## config.mk

```make
export PLATFORM = ihp-sg13g2
export DESIGN_NAME = reg_bus_arb
export DESIGN_NICKNAME = d
export VERILOG_FILES = /design/src/rtl/reg_bus_pkg.sv /design/src/rtl/reg_bus_arb_rr.sv /design/src/rtl/reg_bus_arb.sv
export SDC_FILE = /design/constraint.sdc
export NUM_CORES = 1
export LEC_CHECK = 0
export ABC_CLOCK_PERIOD_IN_PS = 2000
export BUFFER_PORTS_ARGS = -buffer_cell sg13g2_buf_2
export CORE_MARGIN = 18
export CORE_UTILIZATION = 47
export CTS_CLUSTER_DIAMETER = 60
export DETAILED_ROUTE_END_ITERATION = 7
export GPL_TIMING_DRIVEN = 0
export PLACE_DENSITY = 0.81
export RECOVER_POWER = 50
export SLEW_MARGIN = 20
export SYNTH_ARGS = -nofsm -noshare
export SYNTH_HDL_FRONTEND = slang
export SYNTH_HIERARCHICAL = 1
export SYNTH_SLANG_ARGS = --single-unit
```

## constraint.sdc

```tcl
create_clock -name i_clk -period 2 [get_ports i_clk]
set_input_delay 0.6 -clock i_clk [delete_from_list [all_inputs] [get_ports i_clk]]
set_output_delay 0.6 -clock i_clk [all_outputs]
set_load 0.005 [all_outputs]
```

## src/rtl/reg_bus_pkg.sv

```systemverilog
// Shared types for the internal register bus: bus FSM states and the
// read-data value returned for writes and refused accesses.
package reg_bus_pkg;

   typedef enum logic [1:0] {
      IDLE   = 2'd0,
      ACCESS = 2'd1,
      RESP   = 2'd2
   } bus_st_e;

   // Read data returned on writes and refused accesses (sliced to DW by users).
   localparam logic [63:0] RD_ZERO = 64'd0;

endpackage

```

## src/rtl/reg_bus_arb_rr.sv

```systemverilog
// Combinational round-robin picker: the first requester after ptr (wrapping
// at NREQ) wins. Outputs a one-hot grant, its index, and an any-request flag.
module rr_arb #(
   parameter int NREQ = 2,
   parameter int IW   = (NREQ > 1) ? $clog2(NREQ) : 1
) (
   input  logic [NREQ-1:0] req,
   input  logic [IW-1:0]   ptr,
   output logic [NREQ-1:0] grant,
   output logic [IW-1:0]   idx,
   output logic            any
);

   int          sum;
   logic [IW-1:0] cand;

   // Scan from ptr+1 upward (wrapping) and keep the first requester found.
   always_comb begin
      grant = '0;
      idx   = '0;
      any   = 1'b0;
      sum   = 0;
      cand  = '0;
      for (int k = 1; k <= NREQ; k++) begin
         sum = int'(ptr) + k;
         if (sum >= NREQ) sum = sum - NREQ;
         cand = IW'(sum);
         if (!any && req[cand]) begin
            any         = 1'b1;
            grant[cand] = 1'b1;
            idx         = cand;
         end
      end
   end

endmodule

```

## src/rtl/reg_bus_arb.sv

```systemverilog
// Register bus arbiter: shares one ren/wen/addr/wdata bus between NREQ
// requesters with round-robin arbitration, one access per grant, mode-based
// access gating and a fully registered response.
//
// Requester handshake: a requester raises i_req[k] with stable wr/addr/wdata
// and holds it until it sees o_ack[k] (a single-cycle pulse, qualified by
// o_err/o_rdata). It must drop i_req[k] in the cycle after o_ack; a request
// still high then is treated as a new request. Non-granted requesters simply
// keep i_req high and are served in turn.
module reg_bus_arb
   import reg_bus_pkg::*;
#(
   parameter int DW   = 8,
   parameter int AW   = 8,
   parameter int NREQ = 2
) (
   input  logic             i_clk,
   input  logic             i_rst,
   input  logic [NREQ-1:0]  i_req,
   input  logic [NREQ-1:0]  i_req_wr,
   input  logic [NREQ*AW-1:0] i_req_addr,
   input  logic [NREQ*DW-1:0] i_req_wdata,
   output logic [NREQ-1:0]  o_ack,
   output logic             o_err,
   output logic [DW-1:0]    o_rdata,
   output logic             o_busy,
   input  logic             i_test_mode_status,
   input  logic             i_cfg_mode_status,
   output logic             o_ren,
   output logic             o_wen,
   output logic [AW-1:0]    o_addr,
   output logic [DW-1:0]    o_wdata,
   input  logic [DW-1:0]    i_rdata,
   output bus_st_e          o_state
);

   localparam int IW = (NREQ > 1) ? $clog2(NREQ) : 1;

   bus_st_e       state_q, nxt_state;
   logic [IW-1:0] ptr_q, nxt_ptr;
   logic [IW-1:0] idx_q, nxt_idx;
   logic          wr_q, nxt_wr;

   logic          nxt_ren, nxt_wen, nxt_err;
   logic [AW-1:0] nxt_addr;
   logic [DW-1:0] nxt_wdata, nxt_rdata;
   logic [NREQ-1:0] nxt_ack;

   logic [NREQ-1:0] grant;
   logic [IW-1:0]   gidx;
   logic            any_req;
   logic            sel_wr;
   logic [AW-1:0]   sel_addr;
   logic [DW-1:0]   sel_wdata;
   logic            permit;

   rr_arb #(.NREQ(NREQ), .IW(IW)) u_rr_arb (
      .req   (i_req),
      .ptr   (ptr_q),
      .grant (grant),
      .idx   (gidx),
      .any   (any_req)
   );

   // Fields of the requester currently winning arbitration.
   assign sel_wr    = i_req_wr[gidx];
   assign sel_addr  = i_req_addr[int'(gidx)*AW +: AW];
   assign sel_wdata = i_req_wdata[int'(gidx)*DW +: DW];

   // Reads need test or config mode; writes need config mode.
   assign permit = sel_wr ? i_cfg_mode_status
                          : (i_test_mode_status | i_cfg_mode_status);

   assign o_state = state_q;

   // Next state and next registered outputs; every output defaults to idle values.
   always_comb begin
      nxt_state = state_q;
      nxt_ptr   = ptr_q;
      nxt_idx   = idx_q;
      nxt_wr    = wr_q;
      nxt_ren   = 1'b0;
      nxt_wen   = 1'b0;
      nxt_addr  = '0;
      nxt_wdata = '0;
      nxt_ack   = '0;
      nxt_err   = 1'b0;
      nxt_rdata = RD_ZERO[DW-1:0];
      case (state_q)
         IDLE: begin
            if (any_req) begin
               nxt_idx = gidx;
               nxt_wr  = sel_wr;
               nxt_ptr = gidx;
               if (permit) begin
                  nxt_state = ACCESS;
                  nxt_ren   = !sel_wr;
                  nxt_wen   = sel_wr;
                  nxt_addr  = sel_addr;
                  nxt_wdata = sel_wdata;
               end else begin
                  // Refused: skip the bus entirely and answer with an error.
                  nxt_state = RESP;
                  nxt_ack   = grant;
                  nxt_err   = 1'b1;
               end
            end
         end
         ACCESS: begin
            nxt_state      = RESP;
            nxt_ack[idx_q] = 1'b1;
            if (!wr_q) nxt_rdata = i_rdata;
         end
         RESP: begin
            nxt_state = IDLE;
         end
         default: begin
            nxt_state = IDLE;
         end
      endcase
   end

   // State, grant bookkeeping and registered bus/response outputs.
   always_ff @(posedge i_clk or posedge i_rst) begin
      if (i_rst) begin
         state_q <= IDLE;
         ptr_q   <= IW'(NREQ - 1);
         idx_q   <= '0;
         wr_q    <= 1'b0;
         o_ren   <= 1'b0;
         o_wen   <= 1'b0;
         o_addr  <= '0;
         o_wdata <= '0;
         o_ack   <= '0;
         o_err   <= 1'b0;
         o_rdata <= '0;
         o_busy  <= 1'b0;
      end else begin
         state_q <= nxt_state;
         ptr_q   <= nxt_ptr;
         idx_q   <= nxt_idx;
         wr_q    <= nxt_wr;
         o_ren   <= nxt_ren;
         o_wen   <= nxt_wen;
         o_addr  <= nxt_addr;
         o_wdata <= nxt_wdata;
         o_ack   <= nxt_ack;
         o_err   <= nxt_err;
         o_rdata <= nxt_rdata;
         o_busy  <= (nxt_state != IDLE);
      end
   end

endmodule
```

==> results.sh, run 1 <==
export IMPL_use_metal4=0
export IMPL_wl_per_cell_um=28.03
export IMPL_cp_start_kind="primary input"
export IMPL_drt_total_wl_mm=6.362
export IMPL_numCtsBuffers=9
export IMPL_rows=20
export IMPL_finalPower_mw=1.918
export IMPL_clock_path_buffers=2
export IMPL_fp_coreArea_sq_um=5770
export IMPL_cts_tree="done"
export IMPL_fp_dieArea_sq_um=12720
export IMPL_drv_fanout=0
export IMPL_crit_arrival_ns=2.03
export IMPL_crit_type="in -> reg"
export IMPL_vias=1219
export IMPL_via_per_inst=5.370
export IMPL_finClkSkew_ns=0.003313
export IMPL_critPathCaptureType="register"
export IMPL_die_w_um=112.8
export IMPL_clock_latency_ns=0.21
export IMPL_power_density_nw_per_um2=517.4
export IMPL_synth_fp_nets=168
export IMPL_setup_tns_final_ns=0
export IMPL_synthesis_area_sq_um=2771
export IMPL_grt_pass1_wl_mm=9.403
export IMPL_yosysWarnings=4
export IMPL_postCtsSetupBuffers=0
export IMPL_ant_nets=0
export IMPL_cap_viol_max_count=0
export IMPL_yosysSeqAreaShare=0.6189
export IMPL_grt_antenna_before_repair=0
export IMPL_cts_htree_levels=3
export IMPL_swShare=0.1986
export IMPL_grtUsagemetal2=0.2036
export IMPL_seq_power_share=0.617
export IMPL_crit_chain="buf_2 -> inv_1 -> a21oi_2 -> buf_16 -> buf_2 -> mux2_2 -> o21ai_1 -> buf_4 -> buf_2 -> buf_8 -> buf_2 -> and4_1"
export IMPL_first_global_vias=1318
export IMPL_cpPeakStageDelay_ns=0.23
export IMPL_nNetsFinal=272
export IMPL_start_util=0.4802
export IMPL_finalCritPeriodShare=0.9712
export IMPL_critPathTopFamily="buffers and inverters"
export IMPL_slew_viol_final=0
export IMPL_hold_class="reg -> reg"
export IMPL_dp_hpwl_mm=5.349
export IMPL_final_hold_violation_count=0
export IMPL_synth_area_per_cell_sq_um=23.09
export IMPL_ys_ff_latch=35
export IMPL_yosysTopAreaCellShare=0.6189
export IMPL_reg2reg_slack_ns=0.29
export IMPL_finish_utilization=0.6425
export IMPL_rsz0062_at_grt="false"
export IMPL_setup_violations=0
export IMPL_drcViolationCount=0
export IMPL_leakagePower_nw=153.2
export IMPL_numPortBuffers=79
export IMPL_clk_pin_slew_worst_paths_ns=0.04
export IMPL_grt_max_degree=9
export IMPL_insertedDiodeCount=0
export IMPL_num_fill_cells=290
export IMPL_cellInternalPower_mw=1.537
export IMPL_synth_area_top_cells="dfrbpq_1 (62%), mux2_1 (12%), and4_1 (8.9%), and2_1 (2.9%), buf_16 (1.6%)"
export IMPL_syn2layout_area_growth_pct=33.79
export IMPL_use_metal3=0.09813
export IMPL_gp_congestion=0.4929
export IMPL_ios=80
export IMPL_drive_gt1_frac=0.2996
export IMPL_min_period_ns=1.942
export IMPL_max_freq_ghz=0.5148
export IMPL_firstDrtPassIters=4
export IMPL_fp_dieH_um=112.8
export IMPL_syn_inst=120
export IMPL_worst_slew_pin_slew_ns=0.2454
export IMPL_critPathBufInv=8
export IMPL_outcome="finished, final reports clean"
export IMPL_dp_cells=213
export IMPL_n_tap_cell=0
export IMPL_slowest_stage="mux2_2"
export IMPL_cp_required_ns=2.09
export IMPL_slew_headroom=0.9021
export IMPL_ys_types=19
export IMPL_clockPowerShare=0.172
export IMPL_final_cells=227
export IMPL_globalRouteOverflowTotal=0
export IMPL_grt_busiest_layer="Metal2"
export IMPL_ir_worst_vdd_uv=4632
export IMPL_drt_initial_drc_count=78
export IMPL_crit_top_cell="buf_2"
export IMPL_p_sw_mw=0.3809
export IMPL_p_comb_frac=0.211
export IMPL_cts_root_buf="buf_4"
export IMPL_path_max_fanout=8
export IMPL_synth_area_leader_cell="dfrbpq_1"
export IMPL_grt_usage=0.07201
export IMPL_cts_sinks=35
==> metal layers <==
layer   routed length (um)  share of wire
Metal2                3939           0.62
Metal3                2383           0.37
Metal4                  38         0.0060
Metal5                   0              0
==> synthesized netlist by cell type <==
| library cell | count |
|---|---|
| buf_8 | 1 |
| nor3_1 | 1 |
| mux2_2 | 1 |
| inv_1 | 8 |
| nor2b_1 | 3 |
| nand4_1 | 2 |
| o21ai_1 | 4 |
| mux2_1 | 19 |
| nor2_1 | 4 |
| nand2b_1 | 3 |
| buf_1 | 6 |
| buf_16 | 1 |
| nand2_1 | 2 |
| buf_4 | 1 |
| or2_1 | 1 |
| and2_1 | 9 |
| and4_1 | 17 |
| a21oi_1 | 2 |
| dfrbpq_1 | 35 |
==> logic make-up after synthesis <==
family,count (synthesis),synth area share
compound gates,6,0.01965
buf+inv,17,0.06156
flops,35,0.6189
mux,20,0.1316
simple gates,42,0.1683
==> worst paths after layout <==
check	start	endpoint	depth (start not counted)
setup reg to reg	ptr_q	o_wdata[2]	11
min in group asynchronous	i_rst	o_rdata[6]	3
hold reg to reg	o_state[1]	o_busy	1
setup / recovery	i_req[1]	o_wdata[2]	12
max in group asynchronous	i_rst	o_busy	5
hold / removal	o_state[1]	o_busy	1
==> final cells by class <==
type                       instances  area, sq um  area share
timing repair buffer              93        772.9      0.2085
clock inverter                     5        27.22    0.007342
clock buffer                       9        130.6     0.03524
multi-input combinational         68        890.9      0.2403
buffer                             9        127.0     0.03426
sequential                        35         1715      0.4626
inverter                           8        43.55     0.01175
==> metrics by stage <==
| step | worst slack [ns] | area, sq um | hold WS [ns] |
|---|---|---|---|
| 5_1_grt | 0.008682 | 3707 | 0.3319 |
| 2_1_floorplan | 0.3462 | 2771 | 0.2700 |
| 4_1_cts | 0.02225 | 3756 | 0.2953 |
| 3_5_place_dp | -0.4459 | 3589 | 0.2821 |
| 6_report | 0.05751 | 3707 | 0.3003 |
| 3_3_place_gp | 0.1960 | 3487 | 0.2793 |
==> repair_timing <==
action,CTS,global route
hold buffers,0,0
endpoints found under the setup margin,8,7
resized for setup,3,1
cloned,0,0
==> power by group through the flow <==
stage | combinational, mW | clock (mW) | sequential, mW
after floorplan | 0.225 | 0 | 1.19
after global placement | 0.389 | 0 | 1.19
after detailed placement | 0.426 | 0 | 1.20
after CTS | 0.428 | 0.338 | 1.18
after global routing | 0.446 | 0.374 | 1.19
final | 0.405 | 0.330 | 1.18
==> worst register-to-register path, stage delays in order, from the launching register on <==
cell and delay [ns]:
dfrbpq_1 0.19, inv_1 0.05, a21oi_2 0.11, buf_16 0.10, buf_2 0.14, mux2_2 0.23, o21ai_1 0.11, buf_4 0.12
buf_2 0.13, buf_8 0.10, buf_2 0.10, and4_1 0.18
==> registers in the layout (all words and copies together), names as in the netlist <==
name / flops
o_addr: 8
o_rdata: 8
o_wdata: 8
o_ack: 2
o_state: 2
idx_q: 1
o_busy: 1
o_err: 1
o_ren: 1
o_wen: 1
ptr_q: 1
wr_q: 1
==> cells in the final DEF (no fill, tap or decap) <==
cell type,count
and2_1,9
mux2_1,19
inv_1,13
mux2_2,1
a21oi_2,1
dfrbpq_1,35
a21oi_1,1
nand4_1,2
buf_8,1
buf_16,1
buf_4,10
nand2_1,2
nor2_1,4
buf_1,45
nor3_1,1
buf_2,54
nor2b_1,3
nand2b_1,3
and4_1,17
or2_1,1
o21ai_1,4
Power figures use the tool's default switching activity.
==> run 2: changes to the inputs <==
--- a/config.mk
+++ b/config.mk
@@ -5,7 +5,7 @@
 export SDC_FILE = /design/constraint.sdc
 export NUM_CORES = 1
 export LEC_CHECK = 0
-export ABC_CLOCK_PERIOD_IN_PS = 2000
+export ABC_CLOCK_PERIOD_IN_PS = 1900
 export BUFFER_PORTS_ARGS = -buffer_cell sg13g2_buf_2
 export CORE_MARGIN = 18
 export CORE_UTILIZATION = 47
==> constraint.sdc (replaced) <==
create_clock -name i_clk -period 1.9 [get_ports i_clk]
set_input_delay 0.57 -clock i_clk [delete_from_list [all_inputs] [get_ports i_clk]]
set_output_delay 0.57 -clock i_clk [all_outputs]
set_load 0.005 [all_outputs]
==> run 2 against run 1 <==
Compared with the run above: worst hold slack hardly changed; total power is 5.4% higher; critical endpoint unchanged; design area is 0.24% higher; via count is 0.98% higher.
==> results.sh, run 2 (synthesis gave the netlist of run 1 again) <==
export IMPL_crit_type="in -> reg"
export IMPL_insertedDiodeCount=0
export IMPL_finClkSkew_ns=0.003382
export IMPL_drcViolationCount=0
export IMPL_cp_start_kind="primary input"
export IMPL_die_w_um=112.8
export IMPL_path_max_fanout=8
export IMPL_max_freq_ghz=0.5459
export IMPL_ir_worst_vdd_uv=4672
export IMPL_metal4_wirelength_um=68
export IMPL_critPathCaptureType="register"
export IMPL_firstDrtPassIters=4
export IMPL_min_period_ns=1.832
export IMPL_final_common_cell="buf_2"
export IMPL_outcome="finished, final reports clean"
export IMPL_drt_initial_drc_count=64
export IMPL_drv_fanout=0
export IMPL_top_regs="o_addr x8, o_rdata x8, o_wdata x8"
export IMPL_clk_pin_slew_worst_paths_ns=0.04
export IMPL_most_common_layout_cells="buf_2 (51), buf_1 (46), dfrbpq_1 (35)"
export IMPL_setup_slack_ns=0.06805
export IMPL_clock_latency_ns=0.21
export IMPL_slew_viol_final=0
export IMPL_globalRouteOverflowTotal=0
export IMPL_wl_metal3_mm=2.394
export IMPL_grt_pass1_wl_mm=9.460
export IMPL_nNetsFinal=272
export IMPL_rows=20
export IMPL_hold_class="reg -> reg"
export IMPL_gp_congestion=0.4929
export IMPL_dp_hpwl_mm=5.349
export IMPL_first_global_vias=1326
export IMPL_n_tap_cell=0
export IMPL_design_area_sq_um=3716
export IMPL_fp_coreArea_sq_um=5770
export IMPL_cts_sinks=35
export IMPL_rsz0062_at_grt="false"
export IMPL_postCtsSetupBuffers=0
export IMPL_ios=80
export IMPL_crit_arrival_ns=1.92
export IMPL_clock_path_buffers=2
export IMPL_vias=1231
export IMPL_slew_headroom=0.9021
export IMPL_cts_root_buf="buf_4"
export IMPL_setup_violations=0
export IMPL_leakagePower_nw=152.7
export IMPL_wl_metal2_mm=3.878
export IMPL_drive_gt1_frac=0.2952
export IMPL_grt_usage=0.07234
export IMPL_syn2layout_area_growth_pct=34.12
export IMPL_place_ws_ns=-0.5159
export IMPL_numPortBuffers=79
export IMPL_final_hold_violation_count=0
export IMPL_drt_total_wl_mm=6.341
export IMPL_grt_max_degree=9
export IMPL_fp_dieArea_sq_um=12720
export IMPL_ant_nets=0
export IMPL_cts_tree="done"
export IMPL_grt_antenna_before_repair=0
export IMPL_via_per_inst=5.423
export IMPL_cap_viol_max_count=0
export IMPL_wl_per_cell_um=27.93
export IMPL_power_density_nw_per_um2=543.9
export IMPL_ctsHoldBuffers=0
export IMPL_cp_required_ns=1.99
export IMPL_worst_slew_pin_slew_ns=0.2454
export IMPL_cts_htree_levels=3
export IMPL_topRoutingLayerUsed="Metal4"
export IMPL_finalCritPeriodShare=0.9642
export IMPL_numCtsBuffers=9
export IMPL_fp_dieH_um=112.8
export IMPL_place_area_sq_um=3589
export IMPL_start_util=0.4802
[run 2: area by class of cell]
cell class	instances	area [sq um]
buffer	9	127.0
clock buffer	9	130.6
clock inverter	5	27.22
fill	292	2054
inverter	8	43.55
multi-input combinational	68	890.9
sequential	35	1715
timing repair buffer	93	782.0
[run 2: worst max-delay path: stages]
cell	delay, ns
buf_2	0.06
inv_1	0.04
a21oi_2	0.10
buf_16	0.10
buf_4	0.12
mux2_2	0.21
o21ai_1	0.11
buf_4	0.12
buf_4	0.11
buf_8	0.08
buf_2	0.10
and4_1	0.18
[run 2: final timing paths]
path	startpoint	to	slack [ns]	depth (start not counted)
max	i_req[1]	o_wdata[2]	0.07	12
min	o_state[1]	o_busy	0.30	1
max reg2reg	ptr_q	o_wdata[2]	0.27	11
min reg2reg	o_state[1]	o_busy	0.30	1
max in group asynchronous	i_rst	o_busy	0.63	5
min in group asynchronous	i_rst	o_rdata[6]	0.72	3
[run 2: repair_timing]
action / 4_1_cts / 5_1_grt
resized for setup: 4 / 2
hold endpoints to repair: 0 / 0
endpoints found under the setup margin: 15 / 7
[run 2: per-layer routing]
metal / global-route usage / up-vias
Metal3: 0.09928 / 16
Metal5: 0 / -
Metal4: 0 / 0
Metal2: 0.2036 / 558
Metal1: - / 657
[run 2: stage by stage]
step	hold slack (ns)	std cells	setup TNS [ns]	utilization	total power, mW
3_5_place_dp	0.2821	213	-6.015	0.6220	1.706
3_3_place_gp	0.2793	199	0	0.6044	1.663
2_1_floorplan	0.2700	120	0	-	1.493
5_1_grt	0.3319	227	0	0.6440	2.119
4_1_cts	0.2953	227	0	0.6513	2.055
6_report	0.3002	227	0	0.6440	2.021
[run 2: where the power goes]
part	switching, mW	internal (mW)	total (mW)
Clock	0.167	0.181	0.348
Combinational	0.198	0.230	0.428
Sequential	0.0368	1.21	1.25
